This run uses the ASAP7 PDK with modified .lib files. The gates' delay, capacitance and power values were changed, so the results differ from those of the original ASAP7. The other PDK files (.lef, .gds, wire RC) are unchanged.

**src/rtl/bp_table_write_scheduler_if.sv**
```systemverilog
// bp_table_write_scheduler_if: request, grant and table-write signals of the write scheduler
interface bp_table_write_scheduler_if #(
  parameter int INDEX_WIDTH = 10,
  parameter int DATA_WIDTH = 10,
  parameter int FIFO_DEPTH = 4
);
  logic rec_valid;
  logic [INDEX_WIDTH-1:0] rec_index;
  logic [DATA_WIDTH-1:0] rec_data;
  logic upd_valid;
  logic [INDEX_WIDTH-1:0] upd_index;
  logic [DATA_WIDTH-1:0] upd_data;
  logic upd_ready;
  logic spec_valid;
  logic [INDEX_WIDTH-1:0] spec_index;
  logic [DATA_WIDTH-1:0] spec_data;
  logic spec_grant;
  logic wr_en;
  logic [INDEX_WIDTH-1:0] wr_index;
  logic [DATA_WIDTH-1:0] wr_data;
  logic init_busy;
  logic [$clog2(FIFO_DEPTH):0] fifo_level;
  logic [15:0] drop_count;
  modport slave (
    input rec_valid, rec_index, rec_data, upd_valid, upd_index, upd_data,
          spec_valid, spec_index, spec_data,
    output upd_ready, spec_grant, wr_en, wr_index, wr_data, init_busy, fifo_level, drop_count
  );
  modport master (
    output rec_valid, rec_index, rec_data, upd_valid, upd_index, upd_data,
           spec_valid, spec_index, spec_data,
    input upd_ready, spec_grant, wr_en, wr_index, wr_data, init_busy, fifo_level, drop_count
  );
endinterface

```
**src/rtl/bp_table_write_scheduler.sv**
```systemverilog
// bp_table_write_scheduler: arbitrates recovery, deferred-update and speculative writes onto one table write port
module bp_table_write_scheduler #(
  parameter int ENTRY_NUM = 1024,
  parameter int INDEX_WIDTH = 10,
  parameter int DATA_WIDTH = 10,
  parameter int FIFO_DEPTH = 4,
  parameter int INIT_VALUE = 0
) (
  input logic clk,
  input logic rst,
  bp_table_write_scheduler_if.slave bus
);
  localparam int PW = $clog2(FIFO_DEPTH);
  typedef enum logic {INIT, RUN} stateT;
  stateT state;
  logic [INDEX_WIDTH-1:0] sweep;
  logic [INDEX_WIDTH-1:0] qIndex [FIFO_DEPTH];
  logic [DATA_WIDTH-1:0] qData [FIFO_DEPTH];
  logic [PW-1:0] rdPtr, wrPtr, tailPtr;
  logic [PW:0] level;
  logic [15:0] drops;
  logic wrEn;
  logic [INDEX_WIDTH-1:0] wrIndex;
  logic [DATA_WIDTH-1:0] wrData;
  logic run, empty, deq, specGrant, updReady, accept, coalesce, push;
  // Grant decisions for this cycle; the tail may only absorb an update if it is not leaving the FIFO now
  always_comb begin
    run = state == RUN;
    empty = level == '0;
    tailPtr = wrPtr + {PW{1'b1}};
    deq = run && !bus.rec_valid && !empty;
    specGrant = run && bus.spec_valid && !bus.rec_valid && empty;
    updReady = run && level < (PW+1)'(FIFO_DEPTH);
    accept = bus.upd_valid && updReady;
    coalesce = accept && !empty && qIndex[tailPtr] == bus.upd_index && !(deq && level == (PW+1)'(1));
    push = accept && !coalesce;
  end
  // Init sweep / run arbitration state, registered write port and deferred-update FIFO
  always_ff @(posedge clk) begin
    if (rst) begin
      state <= INIT;
      sweep <= '0;
      rdPtr <= '0;
      wrPtr <= '0;
      level <= '0;
      drops <= '0;
      wrEn <= 1'b0;
    end else begin
      if (!run) begin
        wrEn <= 1'b1;
        wrIndex <= sweep;
        wrData <= DATA_WIDTH'(INIT_VALUE);
        sweep <= sweep + 1'b1;
        if (sweep == INDEX_WIDTH'(ENTRY_NUM - 1)) state <= RUN;
      end else begin
        wrEn <= bus.rec_valid || deq || specGrant;
        if (bus.rec_valid) begin
          wrIndex <= bus.rec_index;
          wrData <= bus.rec_data;
        end else if (deq) begin
          wrIndex <= qIndex[rdPtr];
          wrData <= qData[rdPtr];
        end else if (specGrant) begin
          wrIndex <= bus.spec_index;
          wrData <= bus.spec_data;
        end
        if (bus.spec_valid && !specGrant && drops != 16'hFFFF) drops <= drops + 1'b1;
      end
      if (deq) rdPtr <= rdPtr + 1'b1;
      if (push) begin
        qIndex[wrPtr] <= bus.upd_index;
        qData[wrPtr] <= bus.upd_data;
        wrPtr <= wrPtr + 1'b1;
      end
      if (coalesce) qData[tailPtr] <= bus.upd_data;
      level <= level + (PW+1)'(push) - (PW+1)'(deq);
    end
  end
  assign bus.upd_ready = updReady;
  assign bus.spec_grant = specGrant;
  assign bus.wr_en = wrEn;
  assign bus.wr_index = wrIndex;
  assign bus.wr_data = wrData;
  assign bus.init_busy = !run;
  assign bus.fifo_level = level;
  assign bus.drop_count = drops;
endmodule

```
**src/flat_wrapper.sv**
```systemverilog
// flat-port wrapper written by rule: the top's interface ports become plain ports
module bp_table_write_scheduler_flat 
#(
  parameter int ENTRY_NUM = 1024,
  parameter int INDEX_WIDTH = 10,
  parameter int DATA_WIDTH = 10,
  parameter int FIFO_DEPTH = 4,
  parameter int INIT_VALUE = 0
)
  (clk, rst, bus_rec_valid, bus_rec_index, bus_rec_data, bus_upd_valid, bus_upd_index, bus_upd_data, bus_spec_valid, bus_spec_index, bus_spec_data, bus_upd_ready, bus_spec_grant, bus_wr_en, bus_wr_index, bus_wr_data, bus_init_busy, bus_fifo_level, bus_drop_count);
  bp_table_write_scheduler_if #(.INDEX_WIDTH(INDEX_WIDTH), .DATA_WIDTH(DATA_WIDTH), .FIFO_DEPTH(FIFO_DEPTH)) bus_i ();
  input logic clk;
  input logic rst;
  input wire logic [$bits(bus_i.rec_valid)-1:0] bus_rec_valid;
  input wire logic [$bits(bus_i.rec_index)-1:0] bus_rec_index;
  input wire logic [$bits(bus_i.rec_data)-1:0] bus_rec_data;
  input wire logic [$bits(bus_i.upd_valid)-1:0] bus_upd_valid;
  input wire logic [$bits(bus_i.upd_index)-1:0] bus_upd_index;
  input wire logic [$bits(bus_i.upd_data)-1:0] bus_upd_data;
  input wire logic [$bits(bus_i.spec_valid)-1:0] bus_spec_valid;
  input wire logic [$bits(bus_i.spec_index)-1:0] bus_spec_index;
  input wire logic [$bits(bus_i.spec_data)-1:0] bus_spec_data;
  output wire logic [$bits(bus_i.upd_ready)-1:0] bus_upd_ready;
  output wire logic [$bits(bus_i.spec_grant)-1:0] bus_spec_grant;
  output wire logic [$bits(bus_i.wr_en)-1:0] bus_wr_en;
  output wire logic [$bits(bus_i.wr_index)-1:0] bus_wr_index;
  output wire logic [$bits(bus_i.wr_data)-1:0] bus_wr_data;
  output wire logic [$bits(bus_i.init_busy)-1:0] bus_init_busy;
  output wire logic [$bits(bus_i.fifo_level)-1:0] bus_fifo_level;
  output wire logic [$bits(bus_i.drop_count)-1:0] bus_drop_count;
  assign bus_i.rec_valid = bus_rec_valid;
  assign bus_i.rec_index = bus_rec_index;
  assign bus_i.rec_data = bus_rec_data;
  assign bus_i.upd_valid = bus_upd_valid;
  assign bus_i.upd_index = bus_upd_index;
  assign bus_i.upd_data = bus_upd_data;
  assign bus_i.spec_valid = bus_spec_valid;
  assign bus_i.spec_index = bus_spec_index;
  assign bus_i.spec_data = bus_spec_data;
  assign bus_upd_ready = bus_i.upd_ready;
  assign bus_spec_grant = bus_i.spec_grant;
  assign bus_wr_en = bus_i.wr_en;
  assign bus_wr_index = bus_i.wr_index;
  assign bus_wr_data = bus_i.wr_data;
  assign bus_init_busy = bus_i.init_busy;
  assign bus_fifo_level = bus_i.fifo_level;
  assign bus_drop_count = bus_i.drop_count;
  bp_table_write_scheduler #(.ENTRY_NUM(ENTRY_NUM), .INDEX_WIDTH(INDEX_WIDTH), .DATA_WIDTH(DATA_WIDTH), .FIFO_DEPTH(FIFO_DEPTH), .INIT_VALUE(INIT_VALUE)) u_core (.clk(clk), .rst(rst), .bus(bus_i));
endmodule
```
**config.mk**
```make
export PLATFORM = asap7
export DESIGN_NAME = bp_table_write_scheduler_flat
export DESIGN_NICKNAME = d
export VERILOG_FILES = /design/src/rtl/bp_table_write_scheduler_if.sv /design/src/rtl/bp_table_write_scheduler.sv /design/src/flat_wrapper.sv
export SDC_FILE = /design/constraint.sdc
export NUM_CORES = 1
export LEC_CHECK = 0
export BUFFER_PORTS_ARGS = -buffer_cell BUFx2_ASAP7_75t_R
export CAP_MARGIN = 30
export CORE_MARGIN = 2
export CORE_UTILIZATION = 63
export CORNER = TC
export DETAILED_ROUTE_END_ITERATION = 8
export GPL_TIMING_DRIVEN = 0
export PLACE_DENSITY = 0.87
export SLEW_MARGIN = 20
export SYNTH_ARGS = -nofsm -noshare
export SYNTH_HDL_FRONTEND = slang
export SYNTH_SLANG_ARGS = --single-unit
export TC_NLDM_LIB_FILES = /design/modified/asap7sc7p5t_AO_RVT_TT_nldm_211120.lib /design/modified/asap7sc7p5t_INVBUF_RVT_TT_nldm_220122.lib /design/modified/asap7sc7p5t_OA_RVT_TT_nldm_211120.lib /design/modified/asap7sc7p5t_SIMPLE_RVT_TT_nldm_211120.lib /design/modified/asap7sc7p5t_SEQ_RVT_TT_nldm_220123.lib
```
**constraint.sdc**
```tcl
# times in ps, capacitances in fF
create_clock -name clk -period 550 [get_ports clk]
set_input_delay 27.5 -clock clk [delete_from_list [all_inputs] [get_ports clk]]
set_output_delay 27.5 -clock clk [all_outputs]
set_load 1 [all_outputs]
```
**asap7_excerpts/config.mk**
```make
# Excerpt of asap7/config.mk
# A value set with ?= is a default, which the design's own settings replace.
export DONT_USE_CELLS          = *x1p*_ASAP7* *xp*_ASAP7*
export DONT_USE_CELLS          += SDF* ICG*
export PLACE_DENSITY ?= 0.60
export MIN_ROUTING_LAYER       ?= M2
export MIN_CLK_ROUTING_LAYER   ?= M4
export MAX_ROUTING_LAYER       ?= M7
```
**asap7_excerpts/tech.lef**
```lef
# Excerpt of asap7/lef/asap7_tech_1x_201209.lef
LAYER M2
  TYPE ROUTING ;
  DIRECTION HORIZONTAL ;
  WIDTH 0.018 ;
  PITCH 0.045 0.036 ;
END M2
LAYER M3
  TYPE ROUTING ;
  DIRECTION VERTICAL ;
  PITCH 0.036 ;
  WIDTH 0.018 ;
END M3
LAYER M4
  TYPE ROUTING ;
  DIRECTION HORIZONTAL ;
  PITCH 0.048 ;
  WIDTH 0.024 ;
END M4
LAYER M5
  TYPE ROUTING ;
  DIRECTION VERTICAL ;
  PITCH 0.048 ;
  WIDTH 0.024 ;
END M5
LAYER M6
  TYPE ROUTING ;
  DIRECTION HORIZONTAL ;
  PITCH 0.064 ;
  WIDTH 0.032 ;
END M6
LAYER M7
  TYPE ROUTING ;
  DIRECTION VERTICAL ;
  PITCH 0.064 ;
  WIDTH 0.032 ;
  TYPE ROUTING ;
  DIRECTION VERTICAL ;
END M7
# Excerpt of asap7/lef/asap7sc7p5t_28_R_1x_220121a.lef
SITE asap7sc7p5t
  CLASS CORE ;
  SIZE 0.054 BY 0.270 ;
END asap7sc7p5t
```
**asap7_excerpts/setRC.tcl**
```tcl
# Excerpt of asap7/setRC.tcl
# kohm/um and fF/um, for estimates until the routed wires are extracted.
set_layer_rc -layer M2 -resistance 4.62311E-02 -capacitance 1.84542E-01
set_layer_rc -layer M3 -resistance 3.63251E-02 -capacitance 1.53955E-01
set_layer_rc -layer M4 -resistance 2.03083E-02 -capacitance 1.89434E-01
set_layer_rc -layer M5 -resistance 1.93005E-02 -capacitance 1.71593E-01
set_layer_rc -layer M6 -resistance 1.18619E-02 -capacitance 1.76146E-01
set_layer_rc -layer M7 -resistance 1.25311E-02 -capacitance 1.47030E-01
set_wire_rc -signal -resistance 3.23151E-02 -capacitance 1.73323E-01
set_wire_rc -clock -resistance 5.13971E-02 -capacitance 1.44549E-01
```
**asap7_excerpts/modified/cells.lib**
```liberty
/* modified .lib: these are not the original PDK's values */
/* Excerpt of the modified library that the flow read. It holds, for a selection of cell families,
   the type with the most total area after synthesis (run 1). It also covers part of the worst setup
   path after layout (run 1). Delay tables are given for some arcs of that path, cut to the rows and
   columns near its slews and loads. Where several tables fit an arc's edges, the slowest sets its
   delay; tables that set no delay on this path are left out. The other tables are samples, cut to
   their first index points. All files have the units and conditions of the first. Other cells,
   attributes and tables are omitted. */
/* /design/modified/asap7sc7p5t_AO_RVT_TT_nldm_211120.lib (modified) */
library (asap7sc7p5t_AO_RVT_TT_nldm_211120) {
  delay_model : table_lookup;
  capacitive_load_unit (1,ff);
  leakage_power_unit : "1pW";
  time_unit : "1ps";
  voltage_unit : "1V";
  input_threshold_pct_fall : 50;
  input_threshold_pct_rise : 50;
  nom_voltage : 0.7;
  output_threshold_pct_fall : 50;
  output_threshold_pct_rise : 50;
  slew_lower_threshold_pct_fall : 10;
  slew_lower_threshold_pct_rise : 10;
  slew_upper_threshold_pct_fall : 90;
  slew_upper_threshold_pct_rise : 90;
  lu_table_template (delay_template_7x7_x1) {
    variable_1 : input_net_transition;
    variable_2 : total_output_net_capacitance;
  }
  power_lut_template (power_template_7x7_x1) {
    variable_1 : input_transition_time;
    variable_2 : total_output_net_capacitance;
  }
  cell (AO21x1_ASAP7_75t_R) {
    area : 0.08748;
    leakage_power () {
      value : 149.24;
    }
    pin (Y) {
      direction : output;
      function : "(A1 * A2) + (B)";
      internal_power () {
        related_pin : "B";
        when : "(!A1 * !A2)";
        rise_power (power_template_7x7_x1) {
          index_1 ("5, 10");
          index_2 ("0.72, 1.44, 2.88");
          values ( \
            "0.123308, 0.128254, 0.132303", \
            "0.118233, 0.122899, 0.127097" \
          );
        }
      }
    }
    pin (A1) {
      direction : input;
      capacitance : 0.483742;
    }
    pin (A2) {
      direction : input;
      capacitance : 0.495917;
    }
    pin (B) {
      direction : input;
      capacitance : 0.496541;
    }
  }
  cell (AOI211x1_ASAP7_75t_R) {
    area : 0.17496;
    pin (Y) {
      direction : output;
      function : "(!A1 * !B * !C) + (!A2 * !B * !C)";
      timing () {
        related_pin : "C";
        timing_sense : negative_unate;
        timing_type : combinational;
        when : "(!A1 * A2 * !B)";
        cell_rise (delay_template_7x7_x1) {
          index_1 ("5, 10");
          index_2 ("0.72, 1.44");
          values ( \
            "7.90004, 10.6858", \
            "8.73425, 11.5598" \
          );
        }
      }
    }
    pin (A1) {
      direction : input;
      capacitance : 0.714576;
    }
    pin (A2) {
      direction : input;
      capacitance : 0.7874;
    }
    pin (B) {
      direction : input;
      capacitance : 0.766185;
    }
    pin (C) {
      direction : input;
      capacitance : 0.838845;
    }
  }
}
/* /design/modified/asap7sc7p5t_INVBUF_RVT_TT_nldm_220122.lib (modified) */
library (asap7sc7p5t_INVBUF_RVT_TT_nldm_211120) {
  lu_table_template (delay_template_7x7_x1) {
    variable_1 : input_net_transition;
    variable_2 : total_output_net_capacitance;
  }
  cell (BUFx2_ASAP7_75t_R) {
    area : 0.0729;
    leakage_power () {
      value : 144.612;
    }
    pin (Y) {
      direction : output;
      function : "A";
      timing () {
        related_pin : "A";
        timing_sense : positive_unate;
        timing_type : combinational;
        cell_rise (delay_template_7x7_x1) {
          index_1 ("5, 10, 20, 40");
          index_2 ("2.88, 5.76, 11.52");
          values ( \
            "16.8057, 21.764, 31.2567", \
            "18.2231, 23.2723, 32.7085", \
            "20.9223, 25.8588, 35.2927", \
            "25.4528, 30.4408, 39.9151" \
          );
        }
      }
    }
    pin (A) {
      direction : input;
      capacitance : 0.373995;
    }
  }
  cell (INVx1_ASAP7_75t_R) {
    area : 0.04374;
    leakage_power () {
      value : 66.5064;
    }
    pin (Y) {
      direction : output;
      function : "!A";
      timing () {
        related_pin : "A";
        timing_sense : negative_unate;
        timing_type : combinational;
        cell_rise (delay_template_7x7_x1) {
          index_1 ("5, 10");
          index_2 ("0.72, 1.44, 2.88");
          values ( \
            "5.45665, 7.77459, 12.3046", \
            "6.87249, 9.17656, 13.6772" \
          );
        }
      }
    }
    pin (A) {
      direction : input;
      capacitance : 0.415352;
    }
  }
}
/* /design/modified/asap7sc7p5t_OA_RVT_TT_nldm_211120.lib (modified) */
library (asap7sc7p5t_OA_RVT_TT_nldm_211120) {
  lu_table_template (delay_template_7x7_x1) {
    variable_1 : input_net_transition;
    variable_2 : total_output_net_capacitance;
  }
  power_lut_template (power_template_7x7_x1) {
    variable_1 : input_transition_time;
    variable_2 : total_output_net_capacitance;
  }
  cell (OA211x2_ASAP7_75t_R) {
    area : 0.11664;
    leakage_power () {
      value : 326.399;
    }
    pin (Y) {
      direction : output;
      function : "(A1 * B * C) + (A2 * B * C)";
      timing () {
        related_pin : "B";
        timing_sense : positive_unate;
        timing_type : combinational;
        when : "(A1 * A2 * C)";
        cell_fall (delay_template_7x7_x1) {
          index_1 ("5, 10, 20");
          index_2 ("1.44, 2.88");
          values ( \
            "21.4049, 23.8505", \
            "22.4696, 24.9356", \
            "24.4828, 26.937" \
          );
        }
      }
      internal_power () {
        related_pin : "C";
        when : "(!A1 * A2 * B)";
        rise_power (power_template_7x7_x1) {
          index_1 ("5, 10, 20");
          index_2 ("1.44, 2.88, 5.76");
          values ( \
            "0.217117, 0.224248, 0.23336", \
            "0.214843, 0.222135, 0.231873", \
            "0.213223, 0.219956, 0.229108" \
          );
        }
      }
    }
    pin (A1) {
      direction : input;
      capacitance : 0.380712;
    }
    pin (A2) {
      direction : input;
      capacitance : 0.403188;
    }
    pin (B) {
      direction : input;
      capacitance : 0.307173;
    }
    pin (C) {
      direction : input;
      capacitance : 0.315474;
    }
  }
}
/* /design/modified/asap7sc7p5t_SIMPLE_RVT_TT_nldm_211120.lib (modified) */
library (asap7sc7p5t_SIMPLE_RVT_TT_nldm_211120) {
  lu_table_template (delay_template_7x7_x1) {
    variable_1 : input_net_transition;
    variable_2 : total_output_net_capacitance;
  }
  cell (AND3x1_ASAP7_75t_R) {
    area : 0.08748;
    leakage_power () {
      value : 172.3;
    }
    pin (Y) {
      direction : output;
      function : "(A * B * C)";
      timing () {
        related_pin : "A";
        timing_sense : positive_unate;
        timing_type : combinational;
        cell_rise (delay_template_7x7_x1) {
          index_1 ("5, 10");
          index_2 ("0.72, 1.44, 2.88");
          values ( \
            "15.5513, 18.2368, 22.8295", \
            "16.4713, 19.1904, 23.7303" \
          );
        }
      }
    }
    pin (A) {
      direction : input;
      capacitance : 0.507189;
    }
    pin (B) {
      direction : input;
      capacitance : 0.475593;
    }
    pin (C) {
      direction : input;
      capacitance : 0.474969;
    }
  }
  cell (FAx1_ASAP7_75t_R) {
    area : 0.20412;
    leakage_power () {
      value : 434.987;
    }
    pin (CON) {
      direction : output;
      function : "(!A * !B) + (!A * !CI) + (!B * !CI)";
    }
    pin (SN) {
      direction : output;
      function : "(A * B * !CI) + (A * !B * CI) + (!A * B * CI) + (!A * !B * !CI)";
      timing () {
        related_pin : "CI";
        timing_sense : positive_unate;
        timing_type : combinational;
        when : "(!A * B)";
        cell_fall (delay_template_7x7_x1) {
          index_1 ("10, 20, 40");
          index_2 ("0.72, 1.44");
          values ( \
            "26.6153, 36.2725", \
            "28.6434, 38.2885", \
            "33.1134, 42.669" \
          );
        }
      }
    }
    pin (A) {
      direction : input;
      capacitance : 1.75388;
    }
    pin (B) {
      direction : input;
      capacitance : 1.91684;
    }
    pin (CI) {
      direction : input;
      capacitance : 1.43468;
    }
  }
  cell (NAND2x1_ASAP7_75t_R) {
    area : 0.08748;
    leakage_power () {
      value : 177.909;
    }
    pin (Y) {
      direction : output;
      function : "(!A) + (!B)";
      timing () {
        related_pin : "A";
        timing_sense : negative_unate;
        timing_type : combinational;
        cell_fall (delay_template_7x7_x1) {
          index_1 ("20, 40");
          index_2 ("0.72, 1.44, 2.88");
          values ( \
            "9.46666, 11.6954, 15.6531", \
            "11.7679, 14.5151, 19.1413" \
          );
        }
      }
    }
    pin (A) {
      direction : input;
      capacitance : 0.762441;
    }
    pin (B) {
      direction : input;
      capacitance : 0.762555;
    }
  }
  cell (NOR2x1_ASAP7_75t_R) {
    area : 0.08748;
    leakage_power () {
      value : 83.7041;
    }
    pin (Y) {
      direction : output;
      function : "(!A * !B)";
      timing () {
        related_pin : "B";
        timing_sense : negative_unate;
        timing_type : combinational;
        cell_fall (delay_template_7x7_x1) {
          index_1 ("40, 80");
          index_2 ("1.44, 2.88");
          values ( \
            "20.9446, 28.0386", \
            "27.7777, 37.5617" \
          );
        }
      }
    }
    pin (A) {
      direction : input;
      capacitance : 0.931265;
    }
    pin (B) {
      direction : input;
      capacitance : 0.945977;
    }
  }
  cell (OR3x1_ASAP7_75t_R) {
    area : 0.08748;
    leakage_power () {
      value : 176.828;
    }
    pin (Y) {
      direction : output;
      function : "(A) + (B) + (C)";
      timing () {
        related_pin : "B";
        timing_sense : positive_unate;
        timing_type : combinational;
        cell_fall (delay_template_7x7_x1) {
          index_1 ("5, 10, 20");
          index_2 ("0.72, 1.44");
          values ( \
            "32.0933, 36.3042", \
            "33.4276, 37.6228", \
            "36.2303, 40.4272" \
          );
        }
      }
    }
    pin (A) {
      direction : input;
      capacitance : 0.556018;
    }
    pin (B) {
      direction : input;
      capacitance : 0.519878;
    }
    pin (C) {
      direction : input;
      capacitance : 0.520147;
    }
  }
  cell (XNOR2x2_ASAP7_75t_R) {
    area : 0.16038;
    leakage_power () {
      value : 359.536;
    }
    pin (Y) {
      direction : output;
      function : "(A * B) + (!A * !B)";
      timing () {
        related_pin : "A";
        timing_sense : positive_unate;
        timing_type : combinational;
        when : "B";
        cell_rise (delay_template_7x7_x1) {
          index_1 ("5, 10");
          index_2 ("1.44, 2.88, 5.76");
          values ( \
            "16.3112, 19.0639, 23.7913", \
            "17.1712, 19.9236, 24.6519" \
          );
        }
      }
    }
    pin (A) {
      direction : input;
      capacitance : 0.700312;
    }
    pin (B) {
      direction : input;
      capacitance : 0.677051;
    }
  }
}
/* /design/modified/asap7sc7p5t_SEQ_RVT_TT_nldm_220123.lib (modified) */
library (asap7sc7p5t_SEQ_RVT_TT_nldm_220123) {
  lu_table_template (delay_template_7x7) {
    variable_1 : input_net_transition;
    variable_2 : total_output_net_capacitance;
  }
  power_lut_template (passive_power_template_7x1) {
    variable_1 : input_transition_time;
  }
  cell (DFFHQNx1_ASAP7_75t_R) {
    area : 0.2916;
    leakage_power () {
      value : 321.632;
    }
    pin (QN) {
      direction : output;
      function : "IQN";
      timing () {
        related_pin : "CLK";
        timing_sense : non_unate;
        timing_type : rising_edge;
        cell_rise (delay_template_7x7) {
          index_1 ("5, 10, 20");
          index_2 ("2.88, 5.76");
          values ( \
            "67.4552, 82.4928", \
            "69.4134, 84.449", \
            "73.0959, 88.1327" \
          );
        }
      }
    }
    pin (CLK) {
      direction : input;
      capacitance : 0.398778;
      internal_power () {
        when : "(!D * !QN)";
        fall_power (passive_power_template_7x1) {
          index_1 ("5, 10, 20");
          values ( \
            "0.780418, 0.775751, 0.767728" \
          );
        }
      }
    }
    pin (D) {
      direction : input;
      capacitance : 0.46941;
    }
    ff (IQN,IQNN) {
      clocked_on : "CLK";
      next_state : "!D";
    }
  }
}
```
Results with the modified .lib:
# Cells and area after synthesis (run 1), for the excerpt's cell types

Instances and area:

| library cell                  | number | area (µm²) |
|---|---|---|
| DFFHQNx1                      | 137    | 39.949 |
| OA211x2                       | 83     | 9.681 |
| AO21x1                        | 96     | 8.398 |
| OR3x1                         | 64     | 5.599 |
| INVx1                         | 125    | 5.468 |
| BUFx2                         | 70     | 5.103 |
| NAND2x1                       | 58     | 5.074 |
| AND3x1                        | 39     | 3.412 |
| NOR2x1                        | 32     | 2.799 |
| XNOR2x2                       | 14     | 2.245 |
| AOI211x1                      | 3      | 0.525 |
| FAx1                          | 1      | 0.204 |
| types not in the excerpt (19) | 180    | 21.199 |
| total                         | 902    | 109.656 |

# Worst setup path after layout (run 1), arc by arc

Loads are pin plus wire capacitance. Wire resistance can move a delay away from a plain table lookup.

Path kind: flip-flop to flip-flop
Launch clock arrival: 58.9 ps

Arc by arc:

| library cell | pins    | transitions | wire delay to the input (ps) | input transition (ps) | load capacitance (fF) | cell delay (ps) |
|---|---|---|---|---|---|---|
| DFFHQNx1     | CLK->QN | rise->rise  | 0.0                          | 11.1                  | 4.35                  | 77.2 |
| BUFx3        | A->Y    | rise->rise  | 0.6                          | 57.7                  | 7.38                  | 29.9 |
| BUFx2        | A->Y    | rise->rise  | 2.3                          | 24.5                  | 8.00                  | 30.0 |
| NAND2x1      | A->Y    | rise->fall  | 1.3                          | 33.7                  | 0.45                  | 10.1 |
| OA211x2      | B->Y    | fall->fall  | 0.0                          | 9.7                   | 1.50                  | 22.5 |
| OR3x1        | B->Y    | fall->fall  | 0.1                          | 9.5                   | 1.08                  | 35.4 |
| AO22x1       | B1->Y   | fall->fall  | 0.1                          | 16.8                  | 1.21                  | 19.9 |
| AOI211x1     | C->Y    | fall->rise  | 0.2                          | 9.5                   | 0.68                  | 8.5 |
| AO21x1       | A2->Y   | rise->rise  | 0.1                          | 12.1                  | 0.99                  | 13.1 |
| BUFx2        | A->Y    | rise->rise  | 0.1                          | 8.6                   | 5.70                  | 21.9 |
| BUFx2        | A->Y    | rise->rise  | 1.6                          | 25.4                  | 9.65                  | 32.8 |
| NOR2x1       | B->Y    | rise->fall  | 1.8                          | 40.2                  | 1.57                  | 21.5 |
| FAx1         | CI->SN  | fall->fall  | 0.2                          | 22.4                  | 1.09                  | 34.0 |
| NOR2x1       | B->Y    | fall->rise  | 0.1                          | 26.4                  | 0.53                  | 13.2 |

Data arrival time: 437.2 ps
Data required time: 593.4 ps
Slack: 156.2 ps

Results with the modified .lib:
==> flow_summary.html, run 1 <==
<table>
<tr><th>Metric</th><th>Value</th></tr>
<tr><th colspan="2">Timing</th></tr>
<tr><td>Maximum frequency from static timing analysis</td><td>2540 MHz</td></tr>
<tr><td>Slew at the pin closest to its max-slew limit</td><td>95.6 ps</td></tr>
<tr><td>Final period utilization</td><td>71.6%</td></tr>
<tr><td>Minimum hold slack</td><td>5.34 ps</td></tr>
<tr><td>Final setup violation count</td><td>0</td></tr>
<tr><td>RSZ-0062 raised after global routing</td><td>false</td></tr>
<tr><td>Total Negative Setup Slacks</td><td>0 ps</td></tr>
<tr><td>Post-layout min period</td><td>394 ps</td></tr>
<tr><td>Hold Violations, Final</td><td>0</td></tr>
<tr><td>Final Skew</td><td>4.23 ps</td></tr>
<tr><td>Max-slew violation count</td><td>0</td></tr>
<tr><td>Relative slew slack</td><td>70.1%</td></tr>
<tr><th colspan="2">Setup path</th></tr>
<tr><td>Startpoint Class</td><td>flop</td></tr>
<tr><td>Slowest library cell on the worst path</td><td>DFFHQNx1</td></tr>
<tr><td>Start point of the critical path</td><td>u_core.wrPtr[1]</td></tr>
<tr><td>Ordered cell list for the critical path</td><td>BUFx3 &gt; BUFx2 &gt; NAND2x1 &gt; OA211x2 &gt; OR3x1 &gt; AO22x1 &gt; AOI211x1 &gt; AO21x1 &gt; BUFx2 &gt; BUFx2 &gt; NOR2x1 &gt; FAx1 &gt; NOR2x1</td></tr>
<tr><td>Most repeated library cell on the critical path</td><td>BUFx2</td></tr>
<tr><td>CP Data Required Time</td><td>593 ps</td></tr>
<tr><td>Register-to-register path setup slack</td><td>156 ps</td></tr>
<tr><td>RR Endpoint</td><td>u_core.bus.fifo_level[1]</td></tr>
<tr><td>Count of cells along the worst register-to-register path</td><td>13</td></tr>
<tr><td>CP Data Arrival Time</td><td>437 ps</td></tr>
<tr><td>Worst setup path class</td><td>reg -&gt; reg</td></tr>
<tr><td>Delay of the slowest cell on the worst path</td><td>77 ps</td></tr>
<tr><td>Endpoint kind of the worst setup timing path</td><td>flop</td></tr>
<tr><td>Launching point of the worst reg2reg path</td><td>u_core.wrPtr[1]</td></tr>
<tr><td>Critical path endpoint</td><td>u_core.bus.fifo_level[1]</td></tr>
<tr><td>Top fanout value on the critical path</td><td>10</td></tr>
<tr><th colspan="2">Finish</th></tr>
<tr><td>Layout area overhead</td><td>16.6%</td></tr>
<tr><td>Layout Nets</td><td>1127</td></tr>
<tr><td>Highest-count cells in the layout ignoring fill and taps</td><td>210 x BUFx2, 137 x DFFHQNx1, 125 x INVx1</td></tr>
<tr><td>Register area</td><td>39.9 µm²</td></tr>
<tr><td>Most frequent standard cell in the layout excluding fill and tap cells</td><td>BUFx2</td></tr>
<tr><td>Fraction of layout cells with a size suffix above 1</td><td>40.5%</td></tr>
<tr><td>Area used by multi-input combinational logic</td><td>58.9 µm²</td></tr>
<tr><td>Filler instances</td><td>871</td></tr>
<tr><td>Antenna Diode Count</td><td>0</td></tr>
<tr><th colspan="2">Detailed routing</th></tr>
<tr><td>Total number of vias</td><td>8935</td></tr>
<tr><td>Average wire length per cell after detail routing</td><td>2.26 µm</td></tr>
<tr><td>Wirelength, routed</td><td>2640 µm</td></tr>
<tr><td>Number of DRC markers after the initial detailed-route iteration</td><td>235</td></tr>
<tr><td>Count of antenna-violating nets left after detailed routing</td><td>0</td></tr>
<tr><td>Routed length on M3</td><td>1250 µm</td></tr>
<tr><td>DRC violation count after routing</td><td>0</td></tr>
<tr><td>DRT Pass-1 Iters</td><td>4</td></tr>
<tr><td>Length of routed wiring on M2</td><td>905 µm</td></tr>
<tr><td>Via-to-Cell Ratio</td><td>7.64</td></tr>
<tr><td>Total length of routed M4 wires</td><td>371 µm</td></tr>
<tr><th colspan="2">Floorplan</th></tr>
<tr><td>Ports placed on the boundary</td><td>108</td></tr>
<tr><td>Floorplan Core Area</td><td>170 µm²</td></tr>
<tr><td>Height of the chip</td><td>17.2 µm</td></tr>
<tr><td>Initial standard-cell utilization of the core</td><td>64.5%</td></tr>
<tr><td>Floorplan die area</td><td>296 µm²</td></tr>
<tr><td>Die X</td><td>17.2 µm</td></tr>
<tr><td>Cell row count</td><td>48</td></tr>
<tr><th colspan="2">Clock network</th></tr>
<tr><td>Clk slew on worst S/H paths</td><td>11 ps</td></tr>
<tr><td>Total of cells resized after clock tree synthesis</td><td>0</td></tr>
<tr><td>Clock buffer count from CTS</td><td>17</td></tr>
<tr><td>Maximum level of the CTS H-tree</td><td>4</td></tr>
<tr><td>Cell at the root of the clock tree</td><td>BUFx4</td></tr>
<tr><td>Clk Latency, worst-skew pair</td><td>60 ps</td></tr>
<tr><td>Clock tree from TritonCTS</td><td>done</td></tr>
<tr><td>Number of sinks driven by the clock tree</td><td>137</td></tr>
<tr><td>Largest buffer count on any clock path</td><td>2</td></tr>
<tr><td>CTS Hold Bufs</td><td>42</td></tr>
<tr><td>Number of post-CTS setup repair buffers</td><td>0</td></tr>
<tr><th colspan="2">Min path</th></tr>
<tr><td>Worst Hold Class</td><td>in -&gt; reg</td></tr>
<tr><th colspan="2">GRT</th></tr>
<tr><td>First-pass GRT wire length</td><td>4100 µm</td></tr>
<tr><td>GR Overflow Total</td><td>0</td></tr>
<tr><td>Number of global-route vias before repair</td><td>8063</td></tr>
<tr><td>Pin count of the biggest net entering global routing</td><td>17</td></tr>
<tr><td>All-Layer GR Usage</td><td>10.6%</td></tr>
<tr><th colspan="2">Placed design</th></tr>
<tr><td># port buffers</td><td>97</td></tr>
<tr><td>RD Place Congestion</td><td>0.612</td></tr>
<tr><td>DP HPWL</td><td>1910 µm</td></tr>
<tr><th colspan="2">Power and ir drop</th></tr>
<tr><td>Power per cell area</td><td>6210 nW/µm²</td></tr>
<tr><td>Leakage power</td><td>179 nW</td></tr>
<tr><td>Worst ir drop on vdd</td><td>2030 µV</td></tr>
<tr><th colspan="2">Synth</th></tr>
<tr><td>Cell count after synthesis</td><td>902</td></tr>
<tr><td>Net count after synthesis</td><td>968</td></tr>
<tr><td>Average cell area after synthesis</td><td>0.122 µm²</td></tr>
<tr><td>Post-synthesis sequential element count</td><td>137</td></tr>
<tr><td>Register area share after synthesis</td><td>36.4%</td></tr>
<tr><td>Yosys warning total</td><td>1</td></tr>
<tr><td>Cell area after synthesis</td><td>110 µm²</td></tr>
<tr><td>Number of unique standard cell types used by synthesis</td><td>31</td></tr>
<tr><th colspan="2">Outcome</th></tr>
<tr><td>Result of the run</td><td>finished clean</td></tr>
<tr><th colspan="2">Job</th></tr>
<tr><td>Max_cap viols</td><td>0</td></tr>
</table>
## kinds of logic after synthesis
logic type | synth area share (%)
AOI/OAI and AO/OA | 29.6
xor gates and xnor gates | 2.93
DFF | 36.4
adders and majority gates | 0.306
buffers and inverters | 9.83
and+or+nand+nor | 20.9
## where the power goes
part	total (W)	switching, W	internal [W]
sequential	0.000430	0.00000609	0.000423
clock	0.000277	0.000111	0.000166
combinational	0.0000880	0.0000291	0.0000588
total	0.000795	0.000146	0.000649
## state kept, by name, summed over array words and instances (netlist names), named ones only
| signal | flops |
|---|---|
| u_core.qIndex | 40 |
| u_core.qData | 40 |
| u_core.bus.wr_en | 1 |
| u_core.run | 1 |
| u_core.bus.wr_index | 10 |
| u_core.bus.fifo_level | 3 |
| u_core.bus.drop_count | 16 |
| u_core.bus.wr_data | 10 |
| u_core.sweep | 10 |
| u_core.wrPtr | 2 |
| u_core.rdPtr | 2 |
## worst max-delay path: cells and delay by family (launching register included)
| family | cells | cell delay (ps) |
|---|---|---|
| buffers and inverters | 4 | 115 |
| and+or+nand+nor | 4 | 80 |
| DFF | 1 | 77 |
| AOI/OAI and AO/OA | 4 | 64 |
| adders and majority gates | 1 | 34 |
## final cells by class
class	instances	area share, %
well taps	96	2.19
flip-flops and latches	137	31.2
clock inverters	15	1.46
plain buffers	71	4.06
inverters	127	4.37
repair buffers	140	7.98
clock buffers	17	2.63
multi-input cells	567	46.1
## cells in the mapped netlist, drive strengths merged
cell	count	area [µm²]
OR2	7	0.612
AND2	27	2.36
BUF	71	5.19
AOI211	3	0.525
NOR3	5	0.802
XNOR2	14	2.25
OA211	83	9.68
FA	1	0.204
NAND2	59	5.22
NAND3	2	0.321
AO21	96	8.40
AOI21	3	0.350
AO221	23	3.35
OR4	8	0.831
DFFHQN	137	39.9
OR3	64	5.60
OAI22	1	0.146
NOR2	32	2.80
AO22	14	1.84
OR5	8	0.933
OAI21	21	2.45
AO211	5	1.17
XOR2	6	0.962
OA21	45	4.59
AND3	39	3.41
MAJ	1	0.131
INV	127	5.58
## worst min path at each step
stage                                 from             endpoint  slack, ps  cells after the start
after global placement     bus_upd_data[9]   u_core.qData[1][9]         45                      2
final                     bus_upd_index[1]  u_core.qIndex[1][1]          5                      4
after detailed placement   bus_upd_data[9]   u_core.qData[3][9]         45                      2
after floorplan            bus_upd_data[0]   u_core.qData[0][0]         28                      1
after global routing      bus_upd_index[1]  u_core.qIndex[1][1]          4                      4
after CTS                 bus_upd_index[4]  u_core.qIndex[0][4]        0.5                      4
## metrics by stage
stage                     power [W]  util, %  instances  area, µm²  setup slack (ps)
after detailed placement   0.000520     70.3       1095        120               160
after floorplan            0.000505        -        902        110               201
after CTS                  0.000794     75.2       1169        128               163
after global placement     0.000519     70.3       1095        120               160
final                      0.000795     75.2       1170        128               156
after global routing       0.000808     75.2       1170        128               147
## layer usage
| metal | up-vias | track usage, % | share of wire, % |
|---|---|---|---|
| M7 | - | 0 | 0 |
| M6 | 0 | 0 | 0 |
| M5 | 0 | 3.56 | 4.1 |
| M4 | 105 | 3.05 | 14 |
| M3 | 718 | 20.8 | 47 |
| M2 | 4680 | 24.0 | 34 |
| M1 | 3432 | - | - |
Power figures use the tool's default switching activity.
==> inputs of run 2 (changes only) <==
--- a/config.mk
+++ b/config.mk
@@ -5,14 +5,15 @@
 export SDC_FILE = /design/constraint.sdc
 export NUM_CORES = 1
 export LEC_CHECK = 0
+export ABC_AREA = 1
 export BUFFER_PORTS_ARGS = -buffer_cell BUFx2_ASAP7_75t_R
 export CAP_MARGIN = 30
 export CORE_MARGIN = 2
-export CORE_UTILIZATION = 63
+export CORE_UTILIZATION = 60
 export CORNER = TC
 export DETAILED_ROUTE_END_ITERATION = 8
 export GPL_TIMING_DRIVEN = 0
-export PLACE_DENSITY = 0.87
+export PLACE_DENSITY = 0.83
 export SLEW_MARGIN = 20
 export SYNTH_ARGS = -nofsm -noshare
 export SYNTH_HDL_FRONTEND = slang
==> constraint.sdc (replaced) <==
# times in ps, capacitances in fF
create_clock -name clk -period 370 [get_ports clk]
set_input_delay 18.5 -clock clk [delete_from_list [all_inputs] [get_ports clk]]
set_output_delay 18.5 -clock clk [all_outputs]
set_load 1 [all_outputs]
Results with the modified .lib:
==> flow_summary.html, run 2 <==
<table>
<tr><th>Metric</th><th>Value</th></tr>
<tr><th colspan="2">Timing</th></tr>
<tr><td>Minimum hold slack</td><td>1.00 ps (was 5.34 ps)</td></tr>
<tr><td>Hold Violations, Final</td><td>0 (unchanged)</td></tr>
<tr><td>Max-slew violation count</td><td>0 (unchanged)</td></tr>
<tr><td>Relative slew slack</td><td>74.8% (was 70.1%)</td></tr>
<tr><td>Slew at the pin closest to its max-slew limit</td><td>80.8 ps (was 95.6 ps)</td></tr>
<tr><td>Maximum frequency from static timing analysis</td><td>3030 MHz (was 2540 MHz)</td></tr>
<tr><td>Final setup violation count</td><td>0 (unchanged)</td></tr>
<tr><td>Post-layout min period</td><td>330 ps (was 394 ps)</td></tr>
<tr><td>Final Skew</td><td>6.38 ps (was 4.23 ps)</td></tr>
<tr><td>Total Negative Setup Slacks</td><td>0 ps (unchanged)</td></tr>
<tr><td>Final period utilization</td><td>89.2% (was 71.6%)</td></tr>
<tr><td>RSZ-0062 raised after global routing</td><td>false (unchanged)</td></tr>
<tr><th colspan="2">Setup path</th></tr>
<tr><td>CP Data Arrival Time</td><td>376 ps (was 437 ps)</td></tr>
<tr><td>Slowest library cell on the worst path</td><td>DFFHQNx1 (unchanged)</td></tr>
<tr><td>Top fanout value on the critical path</td><td>10 (unchanged)</td></tr>
<tr><td>Worst setup path class</td><td>reg -&gt; reg (unchanged)</td></tr>
<tr><td>Register-to-register path setup slack</td><td>40 ps (was 156 ps)</td></tr>
<tr><td>Delay of the slowest cell on the worst path</td><td>56 ps (was 77 ps)</td></tr>
<tr><td>CP Data Required Time</td><td>416 ps (was 593 ps)</td></tr>
<tr><td>Ordered cell list for the critical path</td><td>BUFx6f &gt; XOR2x1 &gt; BUFx4f &gt; OAI21x1 &gt; AO21x1 &gt; AOI22x1 &gt; AND3x2 &gt; NAND2x2 &gt; AND3x1 &gt; BUFx6f &gt; NAND2x1 &gt; OA21x2 &gt; BUFx2 (was BUFx3 &gt; BUFx2 &gt; NAND2x1 &gt; OA211x2 &gt; OR3x1 &gt; AO22x1 &gt; AOI211x1 &gt; AO21x1 &gt; BUFx2 &gt; BUFx2 &gt; NOR2x1 &gt; FAx1 &gt; NOR2x1)</td></tr>
<tr><td>Startpoint Class</td><td>flop (unchanged)</td></tr>
<tr><td>Endpoint kind of the worst setup timing path</td><td>flop (unchanged)</td></tr>
<tr><td>Most repeated library cell on the critical path</td><td>BUFx6f (was BUFx2)</td></tr>
<tr><th colspan="2">Finish</th></tr>
<tr><td>Antenna Diode Count</td><td>0 (unchanged)</td></tr>
<tr><td>Layout area overhead</td><td>19.7% (was 16.6%)</td></tr>
<tr><td>Layout Nets</td><td>1311 (was 1127)</td></tr>
<tr><td>Post-route cell area</td><td>145 µm² (was 128 µm²)</td></tr>
<tr><td>Final instance count without filler cells</td><td>1361 (was 1170)</td></tr>
<tr><td>Fraction of layout cells with a size suffix above 1</td><td>35.6% (was 40.5%)</td></tr>
<tr><td>Most frequent standard cell in the layout excluding fill and tap cells</td><td>BUFx2 (unchanged)</td></tr>
<tr><td>Highest-count cells in the layout ignoring fill and taps</td><td>272 x BUFx2, 179 x INVx1, 171 x OAI21x1 (was 210 x BUFx2, 137 x DFFHQNx1, 125 x INVx1)</td></tr>
<tr><th colspan="2">Job</th></tr>
<tr><td>Max_cap viols</td><td>0 (unchanged)</td></tr>
<tr><th colspan="2">Power and ir drop</th></tr>
<tr><td>Leakage power</td><td>223 nW (was 179 nW)</td></tr>
<tr><td>Power consumption</td><td>0.00107 W (was 0.000795 W)</td></tr>
<tr><td>Clock network power share</td><td>36.8% (was 34.9%)</td></tr>
<tr><td>Power per cell area</td><td>7370 nW/µm² (was 6210 nW/µm²)</td></tr>
<tr><td>Worst ir drop on vdd</td><td>3190 µV (was 2030 µV)</td></tr>
<tr><td>Switching part of the total power</td><td>17.1% (was 18.4%)</td></tr>
<tr><td>Seq pwr share</td><td>56.7% (was 54.0%)</td></tr>
<tr><td>Internal power summed over all cells</td><td>0.000886 W (was 0.000649 W)</td></tr>
<tr><td>Reported net switching power</td><td>0.000183 W (was 0.000146 W)</td></tr>
<tr><td>Combinational power share</td><td>6.5% (was 11.1%)</td></tr>
<tr><th colspan="2">Detailed routing</th></tr>
<tr><td>Wirelength, routed</td><td>2920 µm (was 2640 µm)</td></tr>
<tr><td>Number of DRC markers after the initial detailed-route iteration</td><td>184 (was 235)</td></tr>
<tr><td>Total length of routed M4 wires</td><td>393 µm (was 371 µm)</td></tr>
<tr><td>DRT Pass-1 Iters</td><td>4 (unchanged)</td></tr>
<tr><td>Total number of vias</td><td>9863 (was 8935)</td></tr>
<tr><td>Count of antenna-violating nets left after detailed routing</td><td>0 (unchanged)</td></tr>
<tr><td>Average wire length per cell after detail routing</td><td>2.15 µm (was 2.26 µm)</td></tr>
<tr><td>Via-to-Cell Ratio</td><td>7.25 (was 7.64)</td></tr>
<tr><td>Routed length on M3</td><td>1390 µm (was 1250 µm)</td></tr>
<tr><td>Length of routed wiring on M2</td><td>1050 µm (was 905 µm)</td></tr>
<tr><td>DRC violation count after routing</td><td>0 (unchanged)</td></tr>
<tr><th colspan="2">Synth</th></tr>
<tr><td>Average cell area after synthesis</td><td>0.120 µm² (was 0.122 µm²)</td></tr>
<tr><td>Number of unique standard cell types used by synthesis</td><td>35 (was 31)</td></tr>
<tr><td>Register area share after synthesis</td><td>33.0% (was 36.4%)</td></tr>
<tr><td>Most used flip-flop cell after synthesis</td><td>DFFHQNx1 (unchanged)</td></tr>
<tr><td>Cell count after synthesis</td><td>1006 (was 902)</td></tr>
<tr><td>Biggest area consumer among synthesized cells</td><td>DFFHQNx1 (unchanged)</td></tr>
<tr><td>Share of the synthesized area in the top cell type</td><td>33.0% (was 36.4%)</td></tr>
<tr><td>Fraction of registers with async set or reset after synthesis</td><td>0% (unchanged)</td></tr>
<tr><td>Top cells by count, synth</td><td>179 x INVx1, 171 x OAI21x1, 137 x DFFHQNx1 (was 137 x DFFHQNx1, 125 x INVx1, 96 x AO21x1)</td></tr>
<tr><td>Post-synthesis sequential element count</td><td>137 (unchanged)</td></tr>
<tr><td>Cell area after synthesis</td><td>121 µm² (was 110 µm²)</td></tr>
<tr><td>Net count after synthesis</td><td>1072 (was 968)</td></tr>
<tr><td>Ranking of synthesized cells by area</td><td>DFFHQNx1 33%, OAI21x1 16%, INVx1 6.5% (was DFFHQNx1 36%, OA211x2 8.8%, AO21x1 7.7%)</td></tr>
<tr><td>Yosys warning total</td><td>1 (unchanged)</td></tr>
<tr><td>Cell with the most instances after synthesis</td><td>INVx1 (was DFFHQNx1)</td></tr>
<tr><th colspan="2">Clock network</th></tr>
<tr><td>Number of post-CTS setup repair buffers</td><td>0 (unchanged)</td></tr>
<tr><td>Clk Latency, worst-skew pair</td><td>62 ps (was 60 ps)</td></tr>
<tr><td>Maximum level of the CTS H-tree</td><td>4 (unchanged)</td></tr>
<tr><td>Clock tree from TritonCTS</td><td>done (unchanged)</td></tr>
<tr><td>Clock buffer count from CTS</td><td>17 (unchanged)</td></tr>
<tr><td>Total of cells resized after clock tree synthesis</td><td>0 (unchanged)</td></tr>
<tr><td>CTS Hold Bufs</td><td>110 (was 42)</td></tr>
<tr><td>Number of sinks driven by the clock tree</td><td>137 (unchanged)</td></tr>
<tr><td>Cell at the root of the clock tree</td><td>BUFx4 (unchanged)</td></tr>
<tr><td>Largest buffer count on any clock path</td><td>2 (unchanged)</td></tr>
<tr><td>Clk slew on worst S/H paths</td><td>12 ps (was 11 ps)</td></tr>
<tr><th colspan="2">Placed design</th></tr>
<tr><td>Total placed instance area</td><td>132 µm² (was 120 µm²)</td></tr>
<tr><td>Placed instance count</td><td>1216 (was 1095)</td></tr>
<tr><td>DP HPWL</td><td>2080 µm (was 1910 µm)</td></tr>
<tr><td>RD Place Congestion</td><td>0.582 (was 0.612)</td></tr>
<tr><td># port buffers</td><td>106 (was 97)</td></tr>
<tr><th colspan="2">Floorplan</th></tr>
<tr><td>Initial standard-cell utilization of the core</td><td>61.0% (was 64.5%)</td></tr>
<tr><td>Floorplan die area</td><td>332 µm² (was 296 µm²)</td></tr>
<tr><td>Ports placed on the boundary</td><td>108 (unchanged)</td></tr>
<tr><td>Height of the chip</td><td>18.2 µm (was 17.2 µm)</td></tr>
<tr><td>Cell row count</td><td>52 (was 48)</td></tr>
<tr><td>Floorplan Core Area</td><td>199 µm² (was 170 µm²)</td></tr>
<tr><td>Die X</td><td>18.2 µm (was 17.2 µm)</td></tr>
<tr><th colspan="2">Min path</th></tr>
<tr><td>Worst Hold Class</td><td>in -&gt; reg (unchanged)</td></tr>
<tr><th colspan="2">GRT</th></tr>
<tr><td>GR Overflow Total</td><td>0 (unchanged)</td></tr>
<tr><td>Number of global-route vias before repair</td><td>8827 (was 8063)</td></tr>
<tr><td>Pin count of the biggest net entering global routing</td><td>17 (unchanged)</td></tr>
<tr><td>All-Layer GR Usage</td><td>10.7% (was 10.6%)</td></tr>
<tr><td>First-pass GRT wire length</td><td>4540 µm (was 4100 µm)</td></tr>
<tr><th colspan="2">Outcome</th></tr>
<tr><td>Result of the run</td><td>finished clean (unchanged)</td></tr>
</table>
[run 2: cell count changes after synthesis, sizes merged, moves of 10 or more]
| cell | delta |
|---|---|
| AND4 | +11 |
| AO21 | -54 |
| AO32 | +15 |
| AOI21 | +23 |
| INV | +56 |
| NAND2 | +24 |
| NAND3 | +10 |
| OA21 | +25 |
| OA211 | -80 |
| OAI21 | +150 |
| OR3 | -60 |
| XNOR2 | -13 |
[run 2: area by class of cell]
class	count	area (µm²)
inverters	183	8.06
fillers	963	53.6
multi-input cells	619	67.3
repair buffers	220	16.0
clock inverters	14	1.39
plain buffers	67	5.92
clock buffers	17	3.37
well taps	104	3.03
flip-flops and latches	137	39.9
[run 2: per-stage QoR]
step                setup WS (ps)  util (%)
global route                 37.6      73.0
detailed placement           63.5      66.4
CTS                          49.3      72.9
global placement             64.3      66.4
floorplan                    93.1         -
finish                       39.9      73.0
[run 2: logic make-up after synthesis]
logic type / after synthesis / share of synthesized area (%)
buffers and inverters: 250 / 11.5
AO/OA/AOI/OAI: 380 / 36.0
flip-flops: 137 / 33.0
adder cells (fa/ha/maj): 1 / 0.168
AND/OR/NAND/NOR: 224 / 17.4
XOR/XNOR: 14 / 1.88
[run 2: path summary, 6_finish.rpt]
kind	start	to	depth (start not counted)
worst max-delay path	u_core.wrPtr[1]	u_core.qIndex[0][4]	13
worst min-delay path	bus_upd_data[6]	u_core.qData[1][6]	5
worst max register to register	u_core.wrPtr[1]	u_core.qIndex[0][4]	13
worst min register to register	u_core.qData[0][5]	u_core.qData[0][5]	3
[run 2: power by group through the flow]
stage          Clock (W)  Combinational [W]  Sequential [W]
6_report        0.000394          0.0000692        0.000606
5_1_grt         0.000409          0.0000722        0.000606
4_1_cts         0.000394          0.0000675        0.000607
3_5_place_dp           0          0.0000497        0.000621
3_3_place_gp           0          0.0000494        0.000621
2_1_floorplan          0          0.0000320        0.000621
[run 2: metal layers]
layer  vias to the layer above  track usage, %
M7                           -               0
M5                           2            2.13
M2                        5238            25.2
M6                           0               0
M1                        3826               -
M4                          76            3.07
M3                         721            21.6
[run 2: worst max-delay path, delay by kind of cell, from the launching register on]
kind            cells  cell delay, ps
compound gates      4              58
xor+xnor            1              27
buf+inv             4              79
flops               1              56
simple gates        4              90
==> inputs of run 3 (changes only) <==
--- a/config.mk
+++ b/config.mk
@@ -8,12 +8,12 @@
 export ABC_AREA = 1
 export BUFFER_PORTS_ARGS = -buffer_cell BUFx2_ASAP7_75t_R
 export CAP_MARGIN = 30
-export CORE_MARGIN = 2
-export CORE_UTILIZATION = 60
+export CORE_UTILIZATION = 61
 export CORNER = TC
+export CTS_BUF_LIST = BUFx8_ASAP7_75t_R
 export DETAILED_ROUTE_END_ITERATION = 8
 export GPL_TIMING_DRIVEN = 0
-export PLACE_DENSITY = 0.83
+export PLACE_DENSITY = 0.84
 export SLEW_MARGIN = 20
 export SYNTH_ARGS = -nofsm -noshare
 export SYNTH_HDL_FRONTEND = slang
Results with the modified .lib:
==> flow_summary.html, run 3 (synthesized netlist as in run 2, its figures left out) <==
<table>
<tr><th>Metric</th><th>Value</th></tr>
<tr><th colspan="2">Outcome</th></tr>
<tr><td>Result of the run</td><td>finished clean (unchanged)</td></tr>
<tr><th colspan="2">Finish</th></tr>
<tr><td>Highest-count cells in the layout ignoring fill and taps</td><td>217 x BUFx2, 180 x INVx1, 171 x OAI21x1 (was 272 x BUFx2, 179 x INVx1, 171 x OAI21x1)</td></tr>
<tr><td>Post-route cell area</td><td>141 µm² (was 145 µm²)</td></tr>
<tr><td>Layout area overhead</td><td>16.4% (was 19.7%)</td></tr>
<tr><td>Most frequent standard cell in the layout excluding fill and tap cells</td><td>BUFx2 (unchanged)</td></tr>
<tr><td>Filler instances</td><td>1006 (was 963)</td></tr>
<tr><td>Layout Nets</td><td>1256 (was 1311)</td></tr>
<tr><td>Area used by multi-input combinational logic</td><td>67.3 µm² (unchanged)</td></tr>
<tr><td>Final instance count without filler cells</td><td>1305 (was 1361)</td></tr>
<tr><td>Register area</td><td>39.9 µm² (unchanged)</td></tr>
<tr><td>Antenna Diode Count</td><td>0 (unchanged)</td></tr>
<tr><td>Fraction of layout cells with a size suffix above 1</td><td>32.6% (was 35.6%)</td></tr>
<tr><th colspan="2">GRT</th></tr>
<tr><td>All-Layer GR Usage</td><td>12.7% (was 10.7%)</td></tr>
<tr><td>Pin count of the biggest net entering global routing</td><td>17 (unchanged)</td></tr>
<tr><td>Number of global-route vias before repair</td><td>8482 (was 8827)</td></tr>
<tr><td>First-pass GRT wire length</td><td>4200 µm (was 4540 µm)</td></tr>
<tr><td>GR Overflow Total</td><td>0 (unchanged)</td></tr>
<tr><th colspan="2">Floorplan</th></tr>
<tr><td>Die X</td><td>16.1 µm (was 18.2 µm)</td></tr>
<tr><td>Height of the chip</td><td>16.1 µm (was 18.2 µm)</td></tr>
<tr><td>Cell row count</td><td>51 (was 52)</td></tr>
<tr><td>Floorplan Core Area</td><td>193 µm² (was 199 µm²)</td></tr>
<tr><td>Floorplan die area</td><td>259 µm² (was 332 µm²)</td></tr>
<tr><td>Initial standard-cell utilization of the core</td><td>62.7% (was 61.0%)</td></tr>
<tr><td>Ports placed on the boundary</td><td>108 (unchanged)</td></tr>
<tr><th colspan="2">Detailed routing</th></tr>
<tr><td>Number of DRC markers after the initial detailed-route iteration</td><td>215 (was 184)</td></tr>
<tr><td>Length of routed wiring on M2</td><td>963 µm (was 1050 µm)</td></tr>
<tr><td>Average wire length per cell after detail routing</td><td>2.07 µm (was 2.15 µm)</td></tr>
<tr><td>Routed length on M3</td><td>1260 µm (was 1390 µm)</td></tr>
<tr><td>Via-to-Cell Ratio</td><td>7.27 (was 7.25)</td></tr>
<tr><td>Total length of routed M4 wires</td><td>387 µm (was 393 µm)</td></tr>
<tr><td>DRC violation count after routing</td><td>0 (unchanged)</td></tr>
<tr><td>DRT Pass-1 Iters</td><td>4 (unchanged)</td></tr>
<tr><td>Top routing layer used</td><td>M5</td></tr>
<tr><td>Count of antenna-violating nets left after detailed routing</td><td>0 (unchanged)</td></tr>
<tr><td>Total number of vias</td><td>9488 (was 9863)</td></tr>
<tr><td>Wirelength, routed</td><td>2700 µm (was 2920 µm)</td></tr>
<tr><th colspan="2">Min path</th></tr>
<tr><td>Worst Hold Class</td><td>in -&gt; reg (unchanged)</td></tr>
<tr><td>Start point of the worst min-delay path</td><td>bus_upd_index[8] (was bus_upd_data[6])</td></tr>
<tr><th colspan="2">Clock network</th></tr>
<tr><td>Largest buffer count on any clock path</td><td>2 (unchanged)</td></tr>
<tr><td>Number of post-CTS setup repair buffers</td><td>0 (unchanged)</td></tr>
<tr><td>Total of cells resized after clock tree synthesis</td><td>0 (unchanged)</td></tr>
<tr><td>CTS Hold Bufs</td><td>51 (was 110)</td></tr>
<tr><td>Clock tree from TritonCTS</td><td>done (unchanged)</td></tr>
<tr><td>Number of sinks driven by the clock tree</td><td>137 (unchanged)</td></tr>
<tr><td>Clk slew on worst S/H paths</td><td>13 ps (was 12 ps)</td></tr>
<tr><td>Clk Latency, worst-skew pair</td><td>50 ps (was 62 ps)</td></tr>
<tr><td>Cell at the root of the clock tree</td><td>BUFx8 (was BUFx4)</td></tr>
<tr><td>Maximum level of the CTS H-tree</td><td>4 (unchanged)</td></tr>
<tr><td>Clock buffer count from CTS</td><td>17 (unchanged)</td></tr>
<tr><th colspan="2">Setup path</th></tr>
<tr><td>CP Data Required Time</td><td>406 ps (was 416 ps)</td></tr>
<tr><td>Slowest library cell on the worst path</td><td>DFFHQNx1 (unchanged)</td></tr>
<tr><td>Worst setup path class</td><td>reg -&gt; reg (unchanged)</td></tr>
<tr><td>Ordered cell list for the critical path</td><td>BUFx6f &gt; INVx2 &gt; NAND2x1 &gt; OAI22x1 &gt; OAI21x1 &gt; OAI21x1 &gt; AOI21x1 &gt; AND3x2 &gt; NAND2x2 &gt; AND3x1 &gt; BUFx6f &gt; NAND2x1 &gt; OA21x2 (was BUFx6f &gt; XOR2x1 &gt; BUFx4f &gt; OAI21x1 &gt; AO21x1 &gt; AOI22x1 &gt; AND3x2 &gt; NAND2x2 &gt; AND3x1 &gt; BUFx6f &gt; NAND2x1 &gt; OA21x2 &gt; BUFx2)</td></tr>
<tr><td>Gate family responsible for the most delay along the worst path</td><td>simple AND/OR/NAND/NOR gates (unchanged)</td></tr>
<tr><td>Launching point of the worst reg2reg path</td><td>u_core.wrPtr[1] (unchanged)</td></tr>
<tr><td>Top fanout value on the critical path</td><td>10 (unchanged)</td></tr>
<tr><td>Delay of the slowest cell on the worst path</td><td>57 ps (was 56 ps)</td></tr>
<tr><td>CP Data Arrival Time</td><td>346 ps (was 376 ps)</td></tr>
<tr><td>Start point of the critical path</td><td>u_core.wrPtr[1] (unchanged)</td></tr>
<tr><td>Critical path buffer and inverter count</td><td>3 (was 4)</td></tr>
<tr><td>Endpoint kind of the worst setup timing path</td><td>flop (unchanged)</td></tr>
<tr><td>Startpoint Class</td><td>flop (unchanged)</td></tr>
<tr><th colspan="2">Timing</th></tr>
<tr><td>Final setup violation count</td><td>0 (unchanged)</td></tr>
<tr><td>Hold Violations, Final</td><td>0 (unchanged)</td></tr>
<tr><td>Total Negative Setup Slacks</td><td>0 ps (unchanged)</td></tr>
<tr><td>Final Skew</td><td>5.22 ps (was 6.38 ps)</td></tr>
<tr><td>Final period utilization</td><td>83.9% (was 89.2%)</td></tr>
<tr><td>Relative slew slack</td><td>77.4% (was 74.8%)</td></tr>
<tr><td>RSZ-0062 raised after global routing</td><td>false (unchanged)</td></tr>
<tr><td>Slew at the pin closest to its max-slew limit</td><td>72.5 ps (was 80.8 ps)</td></tr>
<tr><td>Min setup slack post-route</td><td>59.7 ps (was 39.9 ps)</td></tr>
<tr><td>Post-layout min period</td><td>310 ps (was 330 ps)</td></tr>
<tr><td>Maximum frequency from static timing analysis</td><td>3220 MHz (was 3030 MHz)</td></tr>
<tr><td>Max-slew violation count</td><td>0 (unchanged)</td></tr>
<tr><th colspan="2">Power and ir drop</th></tr>
<tr><td>Switching part of the total power</td><td>17.7% (was 17.1%)</td></tr>
<tr><td>Reported net switching power</td><td>0.000183 W (about the same)</td></tr>
<tr><td>Clock network power share</td><td>35.8% (was 36.8%)</td></tr>
<tr><td>Internal power summed over all cells</td><td>0.000853 W (was 0.000886 W)</td></tr>
<tr><td>Worst ir drop on vdd</td><td>2910 µV (was 3190 µV)</td></tr>
<tr><td>Power per cell area</td><td>7350 nW/µm² (was 7370 nW/µm²)</td></tr>
<tr><td>Seq pwr share</td><td>58.3% (was 56.7%)</td></tr>
<tr><td>Leakage power</td><td>218 nW (was 223 nW)</td></tr>
<tr><td>Combinational power share</td><td>5.9% (was 6.5%)</td></tr>
<tr><td>Power consumption</td><td>0.00104 W (was 0.00107 W)</td></tr>
<tr><th colspan="2">Placed design</th></tr>
<tr><td>DP HPWL</td><td>1960 µm (was 2080 µm)</td></tr>
<tr><td>Total placed instance area</td><td>132 µm² (about the same)</td></tr>
<tr><td>Placed instance count</td><td>1214 (was 1216)</td></tr>
<tr><td># port buffers</td><td>106 (unchanged)</td></tr>
<tr><td>Worst slack, placed</td><td>67.0 ps (was 63.5 ps)</td></tr>
<tr><td>RD Place Congestion</td><td>0.596 (was 0.582)</td></tr>
<tr><th colspan="2">Job</th></tr>
<tr><td>Max_cap viols</td><td>0 (unchanged)</td></tr>
</table>
==> run 3: cell count changes in the layout (fill, tap and decap cells not counted), sizes merged <==
cell	before	now
BUF	304	249
CKINVDC	1	2
==> run 3: final timing paths <==
kind | to | slack (ps) | cells after the start
min reg2reg | u_core.qData[0][5] | 53 | 3
max reg2reg | u_core.qIndex[0][5] | 60 | 13
max | u_core.qIndex[0][5] | 60 | 13
min | u_core.qIndex[1][8] | 0.9 | 4
==> run 3: cell type report <==
cell class | instances | share of cell area, %
multi-input combinational | 619 | 47.7
sequential | 137 | 28.3
clock buffer | 17 | 2.11
clock inverter | 15 | 1.35
inverter | 183 | 5.71
tap | 102 | 2.11
buffer | 67 | 4.20
timing repair buffer | 165 | 8.52
==> run 3: power by group through the flow <==
| stage | sequential (W) | combinational, W | clock (W) |
|---|---|---|---|
| floorplan | 0.000621 | 0.0000320 | 0 |
| finish | 0.000605 | 0.0000610 | 0.000371 |
| global placement | 0.000621 | 0.0000496 | 0 |
| CTS | 0.000605 | 0.0000589 | 0.000373 |
| detailed placement | 0.000621 | 0.0000498 | 0 |
| global route | 0.000604 | 0.0000635 | 0.000387 |
==> run 3: per-layer routing <==
layer  vias to the layer above  GRT usage (%)
M6                           0              0
M4                          82           4.22
M3                         675           24.6
M5                           0           3.25
M2                        5013           29.8
M7                           -              0
M1                        3718              -
==> run 3: stage by stage <==
step / utilization [%] / hold slack, ps
floorplan: - / 19.5
global placement: 68.2 / 34.0
detailed placement: 68.2 / 34.0
CTS: 72.7 / 0.286
global route: 73.0 / 0.251
finish: 73.0 / 0.898
==> run 3: worst reg2reg max path, stage delays in order, from the launching register on <==
cell and delay [ps]:
DFFHQNx1 57, BUFx6f 21, INVx2 21, NAND2x1 30, OAI22x1 11, OAI21x1 10, OAI21x1 8, AOI21x1 13
AND3x2 27, NAND2x2 12, AND3x1 13, BUFx6f 17, NAND2x1 37, OA21x2 22
